<file path="config.mk">
export PLATFORM = asap7
export DESIGN_NAME = keypad_scanner
export DESIGN_NICKNAME = d
export VERILOG_FILES = /design/src/rtl/keypad_scanner.sv
export SDC_FILE = /design/constraint.sdc
export NUM_CORES = 1
export LEC_CHECK = 0
export ABC_AREA = 1
export BUFFER_PORTS_ARGS = -buffer_cell BUFx2_ASAP7_75t_R
export CAP_MARGIN = 30
export CORE_MARGIN = 1
export CORE_UTILIZATION = 45
export CORNER = WC
export DETAILED_ROUTE_END_ITERATION = 8
export PLACE_DENSITY = 0.74
export REMOVE_ABC_BUFFERS = 1
export SYNTH_ARGS = -nofsm -noshare
export SYNTH_HDL_FRONTEND = slang
export SYNTH_SLANG_ARGS = --single-unit
</file>
<file path="constraint.sdc">
# times in ps, capacitances in fF
create_clock -name clk -period 919 [get_ports clk]
set_input_delay 91.9 -clock clk [delete_from_list [all_inputs] [get_ports clk]]
set_output_delay 91.9 -clock clk [all_outputs]
set_load 0.5 [all_outputs]
</file>
<file path="src/rtl/keypad_scanner.sv">
// 4x4 matrix keypad scanner: column drive, row synchronisation, frame-level
// debounce and a single-cycle key_valid/key_value handshake towards the lock controller.
module keypad_scanner #(
    parameter int CLK_DIV        = 1000,
    parameter int DEBOUNCE_SCANS = 3
) (
    input  logic       clk,
    input  logic       reset,
    input  logic [3:0] row_in,
    output logic [3:0] col_out,
    output logic       key_valid,
    output logic [3:0] key_value,
    output logic       key_down,
    output logic       multi_key
);

    localparam int              DIV_W    = $clog2(CLK_DIV);
    localparam logic [DIV_W-1:0] DIV_LAST = DIV_W'(CLK_DIV - 1);
    localparam logic [7:0]      DEB_N    = 8'(DEBOUNCE_SCANS);

    typedef enum logic [1:0] {
        IDLE        = 2'd0,
        DEB_PRESS   = 2'd1,
        HELD        = 2'd2,
        DEB_RELEASE = 2'd3
    } state_t;

    logic [3:0]       row_meta;
    logic [3:0]       row_sync;
    logic [DIV_W-1:0] div;
    logic [1:0]       col;
    logic [15:0]      acc;
    logic [15:0]      cur_map;
    logic [15:0]      frame_map;
    logic [4:0]       key_count;
    logic             sample_edge;
    logic             frame_end;
    logic             is_none;
    logic             is_single;
    logic             is_multi;
    logic [3:0]       single_code;
    state_t           state;
    logic [3:0]       cand;
    logic [7:0]       cnt;

    function automatic logic [4:0] popcount16(input logic [15:0] m);
        logic [4:0] sum;
        sum = 5'd0;
        for (int i = 0; i < 16; i++) begin
            sum = sum + {4'd0, m[i]};
        end
        return sum;
    endfunction

    function automatic logic [3:0] lowest_index(input logic [15:0] m);
        logic [3:0] idx;
        idx = 4'd0;
        for (int i = 15; i >= 0; i--) begin
            if (m[i]) begin
                idx = 4'(i);
            end else begin
                idx = idx;
            end
        end
        return idx;
    endfunction

    // Bit index is {row, col}; table follows the printed keypad legend.
    function automatic logic [3:0] key_code(input logic [3:0] idx);
        logic [3:0] code;
        case (idx)
            4'd0:    code = 4'h1;
            4'd1:    code = 4'h2;
            4'd2:    code = 4'h3;
            4'd3:    code = 4'hA;
            4'd4:    code = 4'h4;
            4'd5:    code = 4'h5;
            4'd6:    code = 4'h6;
            4'd7:    code = 4'hB;
            4'd8:    code = 4'h7;
            4'd9:    code = 4'h8;
            4'd10:   code = 4'h9;
            4'd11:   code = 4'hC;
            4'd12:   code = 4'hE;
            4'd13:   code = 4'h0;
            4'd14:   code = 4'hF;
            4'd15:   code = 4'hD;
            default: code = 4'h0;
        endcase
        return code;
    endfunction

    // Frame classification, with the current column's rows folded in combinationally.
    always_comb begin
        cur_map = 16'd0;
        for (int r = 0; r < 4; r++) begin
            cur_map[{2'(r), col}] = ~row_sync[r];
        end
        sample_edge = (div == DIV_LAST);
        frame_end   = sample_edge && (col == 2'd3);
        frame_map   = acc | cur_map;
        key_count   = popcount16(frame_map);
        is_none     = (key_count == 5'd0);
        is_single   = (key_count == 5'd1);
        is_multi    = (key_count >= 5'd2);
        single_code = key_code(lowest_index(frame_map));
    end

    // Two-flop synchroniser for the asynchronous row inputs.
    always_ff @(posedge clk or posedge reset) begin
        if (reset) begin
            row_meta <= 4'hF;
            row_sync <= 4'hF;
        end else begin
            row_meta <= row_in;
            row_sync <= row_meta;
        end
    end

    // Column slot divider, column drive and per-frame press accumulator.
    always_ff @(posedge clk or posedge reset) begin
        if (reset) begin
            div     <= '0;
            col     <= 2'd0;
            col_out <= 4'b1110;
            acc     <= 16'd0;
        end else if (sample_edge) begin
            div     <= '0;
            col     <= col + 2'd1;
            col_out <= ~(4'b0001 << (col + 2'd1));
            acc     <= frame_end ? 16'd0 : frame_map;
        end else begin
            div     <= div + 1'b1;
        end
    end

    // Debounce FSM, stepped once per frame; cnt never runs past DEB_N.
    always_ff @(posedge clk or posedge reset) begin
        if (reset) begin
            state     <= IDLE;
            cand      <= 4'h0;
            cnt       <= 8'd0;
            key_valid <= 1'b0;
            key_value <= 4'h0;
            key_down  <= 1'b0;
            multi_key <= 1'b0;
        end else begin
            key_valid <= 1'b0;
            if (frame_end) begin
                multi_key <= is_multi;
                case (state)
                    IDLE: begin
                        if (is_single) begin
                            cand <= single_code;
                            cnt  <= 8'd1;
                            if (DEB_N == 8'd1) begin
                                key_valid <= 1'b1;
                                key_value <= single_code;
                                key_down  <= 1'b1;
                                state     <= HELD;
                            end else begin
                                state <= DEB_PRESS;
                            end
                        end
                    end
                    DEB_PRESS: begin
                        if (is_single && (single_code == cand)) begin
                            cnt <= cnt + 8'd1;
                            if ((cnt + 8'd1) >= DEB_N) begin
                                key_valid <= 1'b1;
                                key_value <= cand;
                                key_down  <= 1'b1;
                                state     <= HELD;
                            end
                        end else begin
                            cnt   <= 8'd0;
                            state <= IDLE;
                        end
                    end
                    HELD: begin
                        if (is_none) begin
                            cnt <= 8'd1;
                            if (DEB_N == 8'd1) begin
                                key_down <= 1'b0;
                                state    <= IDLE;
                            end else begin
                                state <= DEB_RELEASE;
                            end
                        end
                    end
                    DEB_RELEASE: begin
                        if (is_none) begin
                            cnt <= cnt + 8'd1;
                            if ((cnt + 8'd1) >= DEB_N) begin
                                key_down <= 1'b0;
                                state    <= IDLE;
                            end
                        end else begin
                            state <= HELD;
                        end
                    end
                    default: state <= IDLE;
                endcase
            end
        end
    end

endmodule

</file>
## After elaboration in Yosys (flattened, before gate mapping)

Memories as Yosys holds them, arrays and structs flattened.
Index checks and enable logic that the tools add are counted.

- Logic and storage cells: 129
- Memory bits (read-only): 64
- Bits of input ports: 6
- Output and inout bits: 11
- Register bits after elaboration: 61
- Memories kept: 1

Memory list:

| memory | words | bits a word | read ports | clocked after memory_dff | wr ports | line | RTL |
|---|---|---|---|---|---|---|---|
| (name not given) | 16 | 4 | 1 | 0 | 0 | 71 | `case (idx)` |

- Reduce and logical (&&, ||, !) cells: 14
- $add $sub $neg: 18
- Equality and inequality tests: 15
- Muxes and demuxes: 50
- Bitwise operators: 7
- Shifts and indexed selects: 1
- Order comparisons: 10

Operators by type and width:

| kind | number |
|---|---|
| 4-bit two-way mux | 16 |
| 5-bit by 1-bit adder with 5-bit output | 11 |
| 16-bit bitwise mux | 3 |
| 8-bit two-way mux | 4 |
| 8-bit one-hot mux with 4 select lines | 1 |
| 16-bit by 4-bit bitwise AND with 16-bit output | 1 |
| 16-bit two-way mux | 1 |
| 16-bit bitwise OR | 1 |
| 1-bit two-way mux | 12 |
| 2-bit two-way mux | 6 |
| 2-bit inequality test, second input constant | 6 |
| 10-bit by 1-bit adder with 10-bit output, second input constant | 1 |
| 10-bit equality test, second input constant | 1 |
| 4-bit by 5-bit less-than comparator with 1-bit output, second input constant | 2 |
| 10-bit two-way mux | 1 |
| 8-bit by 1-bit adder with 8-bit output, second input constant | 1 |
| 1-bit demux with 2-bit select | 4 |
| 4-bit by 1-bit greater-or-equal comparator with 1-bit output, second input constant | 2 |
| 8-bit by 2-bit greater-or-equal comparator with 1-bit output, second input constant | 1 |
| 2-bit one-hot mux with 4 select lines | 1 |
| 4-bit AND reduction | 2 |
| 2-bit equality test, second input constant | 3 |
| 1-bit logical AND | 6 |
| 3-bit inequality test, second input constant | 2 |
| other kinds (23) | 26 |

## Longest topological paths before layout

Gate-level depths: netlist (run 1).
An unclocked memory read counts as a cell.

- Depth in word-level cells: 31
- Gate-level depth with buffers: 23
- Mapped depth without buffers: 22

## Worst setup path after synthesis (run 1)

Ideal clock, no wire load.

- Path type: reg-to-reg
- Start: register col[0]
- End: register key_value[3]
- Clock period less this slack: 1025.3 ps
- Setup time: 40.0 ps
- Buffers on the path: 2
- Arrival: 985.3 ps
- Cell stages (with the launch flop): 22
- Data required time: 879.0 ps
- Setup slack: -106.3 ps
- Cells stage by stage: DFFASRHQNx1 -> BUFx12f -> AND2x4 -> AO21x2 -> INVx2 -> FAx1 -> INVx1 -> FAx1 -> XOR2x2 -> XOR2x2 -> FAx1 -> INVx1 -> OA21x2 -> OA21x2 -> INVx1 -> AOI21x1 -> OAI21x1 -> NOR2x2 -> NAND3x2 -> OR2x2 -> BUFx6f -> OAI21x1

- Longest elaborated chain between the ends: 27
- Elaborated cells between the ends (all ways): 63
- Classes of those cells: add/sub (15); order compare (8); eq/ne (3); mux (27); bitwise (2); reduce/logical (7); memory (1)

RTL lines:

| element | line | RTL |
|---|---|---|
| start, declared | 31 | `logic [1:0] col;` |
| start signal, assigned | 129 | `col <= col + 2'd1;` |
| 2-bit by 5-bit less-than comparator with 1-bit output (not written as such) or 2-bit by 1-bit greater-or-equal comparator with 1-bit output (tied branches) | 97 | `cur_map[{2'(r), col}] = ~row_sync[r];` |
| 1-bit logical AND (not written as such) | 97 |  |
| 1-bit two-way mux (not written as such) | 97 |  |
| 1-bit demux with 2-bit select | 97 |  |
| 16-bit by 4-bit bitwise AND with 16-bit output (no line) | - |  |
| 16-bit bitwise mux (3 in series) | 97 |  |
| 16-bit bitwise OR | 101 | `frame_map = acc \| cur_map;` |
| 1-bit by 1-bit adder with 2-bit output | 50 | `sum = sum + {4'd0, m[i]};` |
| 2-bit by 1-bit adder with 3-bit output | 50 |  |
| 3-bit by 1-bit adder with 4-bit output | 50 |  |
| 4-bit by 1-bit adder with 5-bit output | 50 |  |
| 5-bit by 1-bit adder with 5-bit output (11 in series) | 50 |  |
| 5-bit by 1-bit equality test with 1-bit output | 104 | `is_single = (key_count == 5'd1);` |
| 1-bit logical AND | 167 | `if (is_single && (single_code == cand)) begin` |
| 4-bit AND reduction (no line) (*) | - |  |
| end signal, assigned | 158 | `key_value <= single_code;` |
| end signal, assigned | 171 | `key_value <= cand;` |
| end, declared | 12 | `output logic [3:0] key_value,` |

Mark *: on every way between the ends. The rest lies on a longest branch, timed or not.
A chain may end at the register's enable or synchronous reset.

## Worst setup path in the final report (run 1)

- Start: register col[0]
- End: register state[0]

- Longest elaborated chain between the ends: 28
- Elaborated cells between the ends (all ways): 71
- Classes of those cells: add/sub (15); order compare (8); eq/ne (7); mux (30); bitwise (2); reduce/logical (8); memory (1)

RTL lines:

| element | line | RTL |
|---|---|---|
| 2-bit by 5-bit less-than comparator with 1-bit output (not written as such) or 2-bit by 1-bit greater-or-equal comparator with 1-bit output (tied branches) | 97 |  |
| 1-bit logical AND (not written as such) | 97 |  |
| 1-bit two-way mux (not written as such) | 97 |  |
| 1-bit demux with 2-bit select | 97 |  |
| 16-bit by 4-bit bitwise AND with 16-bit output (no line) | - |  |
| 16-bit bitwise mux (3 in series) | 97 |  |
| 16-bit bitwise OR | 101 |  |
| 1-bit by 1-bit adder with 2-bit output | 50 |  |
| 2-bit by 1-bit adder with 3-bit output | 50 |  |
| 3-bit by 1-bit adder with 4-bit output | 50 |  |
| 4-bit by 1-bit adder with 5-bit output | 50 |  |
| 5-bit by 1-bit adder with 5-bit output (11 in series) | 50 |  |
| 5-bit by 1-bit equality test with 1-bit output | 104 |  |
| 1-bit logical AND | 167 |  |
| 3-bit inequality test (no line) or 2-bit two-way mux (tied branches) | - |  |
| 5-bit AND reduction (no line) or 2-bit one-hot mux with 4 select lines (tied branches) | - |  |
| end signal, assigned | 162 | `state <= DEB_PRESS;` |
| end signal, assigned | 173 | `state <= HELD;` |
| end signal, assigned | 177 | `state <= IDLE;` |
| end, declared | 42 | `state_t state;` |

Several ways; a longest one is shown, not always the timed one.

==> results.toml, run 1 <==
[status]
status = "finished with violations"
violations = "negative setup slack"

[floorplanning]
die_x_microns = 13.71
io_pins = 17
dieArea_sq_um = 188.0
initial_utilization = 0.4560
die_h_microns = 13.71
coreArea_sq_um = 135.4
num_rows = 43

[clock_network]
cts_root_buf = "BUFx4"
clk_pin_slew_worst_paths_ps = 33
insertion_delay_ps = 94
htreeDepth = 3
cts_buffers = 9
cts_tree = "done"
clock_path_buffers = 2
cts_sinks = 61

[drt]
vias_per_cell = 6.001
finalWirelength_microns = 1037
drtIter0Drc = 83
vias = 4147
antenna_left = 0
drc = 0
wl_per_cell_microns = 1.501
first_pass_iters = 4

[worst_hold_path]
worst_hold_startpoint = "row_in[2]"
hp-class = "primary input to flip-flop"
holdPathEnd = "row_meta[2]"
min_delay_path_depth = 2

[worst_setup_path]
path_max_fanout = 5
crit-reg2reg-launch = "col[0]"
cp_slowest_stage_delay_ps = 98
r2r_slack_ps = -68
required_ps = 985
cp_top_family = "adder cells"
path_buf_inv = 8
startpoint_type = "flip-flop"
cpMaxStageDelayCell = "DFFASRHQNx1"
critPathKind = "flip-flop to flip-flop"
rr_endpoint = "state[0]"
r2r_cells = 22
cp_cell_sequence = "BUFx6f > AND2x4 > AO21x2 > INVx2 > FAx1 > INVx1 > FAx1 > BUFx3 > XOR2x2 > XOR2x2 > FAx1 > BUFx3 > NOR2x1 > AND2x2 > NOR2x1 > INVx2 > BUFx6f > NAND2x2 > NOR2x1 > INVx1 > OAI21x1 > XOR2x2"
cp-end-kind = "flip-flop"
cp_data_arrival_time_ps = 1053

[sta]
slew_headroom = 0.3399
timing.hold.ws_ps = 20.82
worst_pin_slew_ps = 211.2
setup_viol = 16
min_period_ps = 987.3
fmax_mhz = 1013
skew_ps = 5.810
rsz0062_at_grt = "true"
setup_ws_ps = -68.31
finalCritPeriodShare = 1.074
slew_violations = 0
report.final.hold_viol_count = 0

[global_route]
grt_overflow = 0
grt_pass1_wl_microns = 1813
grt_pass1_vias = 4034
grt_max_degree = 33
grtUsageTotal = 0.07270

[cells_and_area]
nFillCells = 695
final_util = 0.5462
area_delta_synth_final_pct = 19.79
diodes = 0
drive_gt1_frac = 0.3438
nets = 614

[synthesis]
synth_fa_ha_area_frac = 0.02857
synth_comb_area_leader = "compound AO/OA/AOI/OAI gates"
ys_types = 37
ys_seq_elements = 61
synth-async-reset-ratio = 1.000
syn_area_sq_um = 61.75
yosysWarnings = 1
synth_area_leaders = "DFFASRHQNx1 37%, OAI21x1 7.6%, INVx1 5.9%, AOI21x1 5.7%, NOR2x1 4.8%"
yosysSeqAreaShare = 0.3745
syn_avg_cell_area_sq_um = 0.1325
synth_top_area_cell = "DFFASRHQNx1"
yosys.area_share.simple = 0.2246
synth_cells = 466
synth-compound-area-share = 0.2255
synth_xor_area_frac = 0.03636
synth_top_area_share = 0.3745
ys.flop_type = "DFFASRHQNx1"

[run]
drv_cap = 0

[pwr]
power_density_nw_per_um2 = 1318
p_sw_frac = 0.3530
seq_power_share = 0.378
combPwrFrac = 0.157
irDropWorstVdd_mv = 0.8225
switchingPower_mw = 0.03441
intPower_mw = 0.06217
power_leakage_nw = 906.7
clkPwrFrac = 0.464

[placement]
dp_hpwl_microns = 825.1
portBuffers = 16
gp_congestion = 0.5636
cell families (layout without fill, tap and decap cells):
group | count (synthesis) | after routing
XOR/XNOR | 14 | 14
other | 1 | 61
buffers and inverters | 121 | 200
AO/OA/AOI/OAI | 125 | 125
adder cells (fa/ha/maj) | 9 | 9
flip-flops | 61 | 61
AND/OR/NAND/NOR | 135 | 135
placed cells by master, fill, tap and decap left out, types with 19 or more instances in the layout:
master,count
AO21x1,22
NOR2x1,34
TIEHIx1,61
INVx1,79
DFFASRHQNx1,61
OAI21x1,40
AND2x2,19
AOI21x1,30
BUFx2,72
NAND2x1,22
stage by stage:
stage                     instance area (sq um)  setup TNS [ps]  cells  total power [mW]  setup WS (ps)
after CTS                                 72.91          -677.2    682           0.09754         -54.77
after detailed placement                  69.87           -1446    655           0.05191         -91.98
after global routing                      73.96           -1623    691            0.1016         -106.1
final                                     73.96          -907.0    691           0.09749         -68.31
after global placement                    69.87          -941.5    655           0.05173         -64.48
after floorplan                           62.18           -1858    502           0.04909         -133.2
layout make-up:
class / count / area, sq um / area share
multi-input combinational: 283 / 32.38 / 0.4378
sequential: 61 / 23.12 / 0.3126
timing repair buffer: 87 / 6.911 / 0.09344
inverter: 97 / 4.695 / 0.06347
tie: 61 / 2.668 / 0.03607
tap: 86 / 2.508 / 0.03391
clock buffer: 10 / 1.123 / 0.01518
clock inverter: 6 / 0.5540 / 0.007491
Yosys cell counts (9+ instances only):
cell type / instances
INVx1: 83
DFFASRHQNx1: 61
OAI21x1: 40
NOR2x1: 34
AOI21x1: 30
NAND2x1: 24
AO21x1: 22
AND2x2: 21
AND3x1: 19
BUFx2: 18
XOR2x2: 13
OA21x2: 12
OA211x2: 11
INVx2: 10
NAND2x2: 9
state kept, by name, summed over array words and instances, names as in the netlist, 4 cells and up:
register	flops
acc	16
div	10
cnt	8
cand	4
col_out	4
key_value	4
row_meta	4
row_sync	4
how the worst max path moves through the flow:
stage | endpoint | slack (ps) | depth (start not counted) | startpoint
4_1_cts | cnt[1] | -55 | 21 | col[1]
5_1_grt | key_value[0] | -106 | 22 | col[0]
3_5_place_dp | key_value[0] | -92 | 21 | col[1]
2_1_floorplan | key_value[1] | -133 | 20 | col[1]
6_report | state[0] | -68 | 22 | col[0]
3_3_place_gp | key_value[2] | -64 | 21 | col[1]
what timing repair did:
| item | in CTS | in global routing |
|---|---|---|
| resized for setup | 15 | 11 |
| setup buffers | 7 | 9 |
| pin swaps | 17 | 15 |
| hold buffers | 4 | 0 |
| endpoints found under the setup margin | 20 | 20 |
| hold endpoints to repair | 4 | 0 |
power by group through the flow:
stage | clock network (mW) | registers [mW] | logic, mW
4_1_cts | 0.0461 | 0.0368 | 0.0146
2_1_floorplan | 0 | 0.0380 | 0.0111
3_5_place_dp | 0 | 0.0379 | 0.0140
3_3_place_gp | 0 | 0.0379 | 0.0138
6_report | 0.0453 | 0.0369 | 0.0153
5_1_grt | 0.0484 | 0.0368 | 0.0163
routing by layer:
metal / track usage / wire, microns
M4: 0.02726 / 67
M7: 0 / 0
M3: 0.1622 / 591
M5: 0.01369 / 11
M2: 0.1482 / 367
M6: 0 / 0
Note: power is estimated with default switching activity, not from simulation.
==> inputs of run 2 (changes only) <==
Settings changed: CORE_UTILIZATION 45 to 30, HOLD_SLACK_MARGIN from default to 5.0, MAX_ROUTING_LAYER from default to M5, PLACE_DENSITY 0.74 to 0.56.
==> results.toml, run 2 (synthesis gave the netlist of run 1 again) <==
[worst_setup_path]
required_ps = 976
cp_data_arrival_time_ps = 1032
crit_top_cell = "FAx1"
cpMaxStageDelayCell = "FAx1"
critPathKind = "flip-flop to flip-flop"
r2r_cells = 21
cp_cell_sequence = "BUFx6f > INVx6 > NAND2x2 > NOR2x1 > NOR2x1 > INVx2 > FAx1 > FAx1 > FAx1 > FAx1 > NOR2x1 > AND3x1 > OA21x2 > OA21x2 > INVx2 > AOI21x1 > OAI21x1 > NOR2x2 > NAND3x2 > OR2x6 > OAI21x1"
path_max_fanout = 6
rr_endpoint = "key_value[0]"
cp-end-kind = "flip-flop"
path_buf_inv = 4
startpoint_type = "flip-flop"
cp_top_family = "adder cells"
r2r_slack_ps = -57
crit-reg2reg-launch = "col[0]"
cp_slowest_stage_delay_ps = 118

[floorplanning]
io_pins = 17
num_rows = 52
dieArea_sq_um = 267.2
die_x_microns = 16.35
coreArea_sq_um = 200.9
initial_utilization = 0.3073
die_h_microns = 16.35

[clock_network]
clk_pin_slew_worst_paths_ps = 33
cts_tree = "done"
clock_path_buffers = 2
htreeDepth = 3
cts_buffers = 9
cts_sinks = 61
cts_root_buf = "BUFx4"
insertion_delay_ps = 93

[drt]
finalWirelength_microns = 1059
drtIter0Drc = 52
vias_per_cell = 5.670
antenna_left = 0
first_pass_iters = 4
vias = 3997
drc = 0
wl_per_cell_microns = 1.502

[cells_and_area]
drive_gt1_frac = 0.3344
final_util = 0.3681
area_delta_synth_final_pct = 19.76
regMostFlops = "acc"
nFillCells = 993
ff_latch_area_sq_um = 23.12
reg_top3 = "acc: 16 flops, div: 10 flops, cnt: 8 flops"
diodes = 0
fin_area_sq_um = 73.95
nets = 610
multi_input_area_sq_um = 32.12
most-common-layout-cells = "79 x INVx1, 75 x BUFx2, 61 x DFFASRHQNx1, 61 x TIEHIx1, 40 x OAI21x1"
largest_reg_flops = 16
layout_commonest_cell = "INVx1"

[placement]
dp_hpwl_microns = 871.4
post_dp_cell_area_sq_um = 70.32
portBuffers = 16
gp_congestion = 0.6209

[sta]
skew_ps = 7.129
report.final.hold_viol_count = 0
setup_ws_ps = -56.61
finalCritPeriodShare = 1.062
setup_viol = 20
worst_pin_slew_ps = 207.6
slew_headroom = 0.3512
slew_violations = 0
rsz0062_at_grt = "true"
timing.hold.ws_ps = 22.11
setup-tns-final_ps = -804.2
fmax_mhz = 1025
min_period_ps = 975.6

[run]
drv_cap = 0

[worst_hold_path]
min_delay_path_depth = 2
hp-class = "primary input to flip-flop"
worst_hold_startpoint = "row_in[2]"
holdPathEnd = "row_meta[2]"

[pwr]
power_leakage_nw = 889.5
power.total_mw = 0.1016
irDropWorstVdd_mv = 0.5800
power_density_nw_per_um2 = 1374

[global_route]
grt_pass1_vias = 3914
grt_pass1_wl_microns = 1789
grt_max_degree = 45
grt_overflow = 0
grtUsageTotal = 0.06759

[status]
violations = "negative setup slack"
status = "finished with violations"
==> run 2: cell types whose count changed in the layout (fill, tap and decap cells not counted) <==
cell / previous run / this run
AND2x2: 19 / 21
AND2x4: 3 / 1
AND3x1: 17 / 18
AND3x4: 2 / 1
AO22x1: 1 / 3
AO22x2: 2 / 0
BUFx10: 1 / 3
BUFx2: 72 / 75
BUFx3: 9 / 5
BUFx6f: 6 / 4
INVx3: 6 / 5
INVx4: 3 / 2
INVx5: 1 / 0
==> run 2: how the worst max path moves through the flow <==
stage | end | startpoint | depth (start not counted) | slack [ps]
final | key_value[0] | col[0] | 21 | -57
after global routing | state[1] | col[0] | 22 | -105
after CTS | key_value[2] | col[0] | 22 | -48
after detailed placement | key_value[2] | col[1] | 21 | -94
after global placement | key_value[2] | col[1] | 21 | -70
after floorplan | key_value[1] | col[1] | 20 | -133
==> run 2: what timing repair did <==
item	CTS	global route
pin swaps	12	15
resized for setup	11	2
endpoints found under the setup margin	20	20
setup buffers	8	5
hold buffers	4	0
hold endpoints to repair	4	0
==> run 2: where the power goes <==
| part | internal (mW) | switching, mW |
|---|---|---|
| clock network | 0.0267 | 0.0235 |
| logic | 0.00501 | 0.00872 |
| registers | 0.0364 | 0.000281 |
| total | 0.0682 | 0.0325 |
==> run 2: final cells by class <==
cell class,count,area share
Clock buffer,13,0.02169
Clock inverter,3,0.003943
Inverter,97,0.06349
Multi-Input combinational cell,283,0.4343
Sequential cell,61,0.3127
Tap cell,104,0.04101
Tie cell,61,0.03608
Timing Repair Buffer,83,0.08675
==> run 2: per-layer routing <==
layer / up-vias / wire, microns / track usage
M1: 1646 / - / -
M2: 2249 / 442 / 0.1152
M3: 90 / 552 / 0.1078
M4: 12 / 48 / 0.01742
M5: 0 / 16 / 0.01210
M6: 0 / 0 / -
M7: - / 0 / -
==> run 2: stage by stage <==
stage / setup slack, ps / std cells
floorplan: -133.2 / 502
global placement: -70.01 / 672
detailed placement: -94.33 / 672
CTS: -47.61 / 700
global route: -104.7 / 705
finish: -56.61 / 705
==> inputs of run 3 (changes only) <==
Settings changed: CTS_CLUSTER_DIAMETER from default to 5, MAX_ROUTING_LAYER M5 to default.
==> results.toml, run 3 (synthesis gave the netlist of run 1 again) <==
[worst_setup_path]
crit_top_cell = "FAx1"
cp_cell_sequence = "BUFx6f > BUFx6f > NAND2x2 > NOR2x1 > NOR2x1 > INVx2 > FAx1 > FAx1 > FAx1 > FAx1 > NOR2x1 > AND3x1 > OA21x2 > OA21x2 > INVx2 > AOI21x1 > OAI21x1 > NOR2x2 > NAND3x2 > OR2x6 > OAI21x1"
cp_slowest_stage_delay_ps = 115
critPathKind = "flip-flop to flip-flop"
rr_endpoint = "key_value[1]"
r2r_cells = 21
startpoint_type = "flip-flop"
required_ps = 974
cp-end-kind = "flip-flop"
cpMaxStageDelayCell = "FAx1"
cp_data_arrival_time_ps = 1025
r2r_slack_ps = -51
crit-reg2reg-launch = "col[1]"
path_max_fanout = 6

[cells_and_area]
largest_reg_flops = 16
layout_commonest_cell = "INVx1"
reg_top3 = "acc: 16 flops, div: 10 flops, cnt: 8 flops"
regMostFlops = "acc"
nFillCells = 998
final_util = 0.3679
area_delta_synth_final_pct = 19.69
most-common-layout-cells = "79 x INVx1, 66 x BUFx2, 61 x DFFASRHQNx1, 61 x TIEHIx1, 40 x OAI21x1"
diodes = 0
nets = 608
multi_input_area_sq_um = 32.15
ff_latch_area_sq_um = 23.12
instances_no_fill = 702
drive_gt1_frac = 0.3311

[drt]
vias_per_cell = 5.812
vias = 4080
drc = 0
first_pass_iters = 4
drtIter0Drc = 60
finalWirelength_microns = 1029
wl_per_cell_microns = 1.466
antenna_left = 0

[pwr]
power_density_nw_per_um2 = 1354
power.total_mw = 0.1001
power_leakage_nw = 889.3
irDropWorstVdd_mv = 0.5684

[clock_network]
clk_pin_slew_worst_paths_ps = 31
cts_root_buf = "BUFx4"
cts_tree = "done"
insertion_delay_ps = 92
cts_buffers = 9
cts_sinks = 61
clock_path_buffers = 2
htreeDepth = 3

[sta]
slew_headroom = 0.3822
worst_pin_slew_ps = 197.7
setup_ws_ps = -51.26
min_period_ps = 970.3
skew_ps = 6.894
finalCritPeriodShare = 1.056
setup-tns-final_ps = -714.0
fmax_mhz = 1031
setup_viol = 20
slew_violations = 0
rsz0062_at_grt = "true"
report.final.hold_viol_count = 0

[global_route]
grtUsageTotal = 0.05128
grt_pass1_wl_microns = 1781
grt_pass1_vias = 3957
grt_max_degree = 44
grt_overflow = 0

[floorplanning]
dieArea_sq_um = 267.2
num_rows = 52
coreArea_sq_um = 200.9
initial_utilization = 0.3073
io_pins = 17
die_h_microns = 16.35
die_x_microns = 16.35

[run]
drv_cap = 0

[placement]
dp_hpwl_microns = 855.1
dp_cells = 673
pre_cts_ws_ps = -91.03
gp_congestion = 0.5494
portBuffers = 16

[worst_hold_path]
worst_hold_startpoint = "row_in[3]"
hp-class = "primary input to flip-flop"
min_delay_path_depth = 2
holdPathEnd = "row_meta[3]"

[status]
violations = "negative setup slack"
status = "finished with violations"
-- run 3: worst max path at each step --
stage / start / end / slack [ps] / cells past startpoint
after floorplan: col[1] / key_value[1] / -133 / 20
after global placement: col[1] / key_value[2] / -75 / 21
after detailed placement: col[1] / key_value[1] / -91 / 21
after CTS: col[1] / key_value[1] / -46 / 21
after global routing: col[1] / key_value[1] / -89 / 21
final: col[1] / key_value[1] / -51 / 21
-- run 3: where the power goes --
part           internal (mW)  switching [mW]  total (mW)
clock                 0.0260          0.0214      0.0474
sequential            0.0365        0.000298      0.0369
combinational        0.00596         0.00909      0.0158
-- run 3: layout make-up --
class,instances,share of cell area
tie,61,0.03610
clock inverter,2,0.002170
multi-input combinational,283,0.4350
clock buffer,13,0.02170
inverter,97,0.06333
sequential,61,0.3129
tap,104,0.04103
timing repair buffer,81,0.08779
-- run 3: through the flow --
stage	hold WS, ps	instance area [sq um]
5_1_grt	15.46	73.91
2_1_floorplan	67.23	62.18
6_report	23.58	73.91
3_3_place_gp	67.92	70.49
4_1_cts	20.80	73.61
3_5_place_dp	68.12	70.49
-- run 3: critical path, delay by kind of cell (launching register included) --
| family | cells | cell delay (ps) |
|---|---|---|
| flip-flops | 1 | 94 |
| AND/OR/NAND/NOR | 8 | 230 |
| AO/OA/AOI/OAI | 5 | 144 |
| buffers and inverters | 4 | 99 |
| adder cells (fa/ha/maj) | 4 | 363 |
-- run 3: routing by layer --
| metal | global-route usage | up-vias | wire length, microns | share of wire |
|---|---|---|---|---|
| M4 | 0.01978 | 17 | 56 | 0.054 |
| M6 | 0 | 0 | 0 | 0 |
| M1 | - | 1641 | - | - |
| M2 | 0.1082 | 2328 | 412 | 0.40 |
| M3 | 0.1096 | 94 | 545 | 0.53 |
| M5 | 0.01088 | 0 | 14 | 0.014 |
| M7 | 0 | - | 0 | 0 |
-- run 3: timing repair --
item                                    CTS  global route
hold buffers                              4             0
setup buffers                             9             1
pin swaps                                 9             6
hold endpoints to repair                  4             0
endpoints found under the setup margin   20            20
resized for setup                        13             3
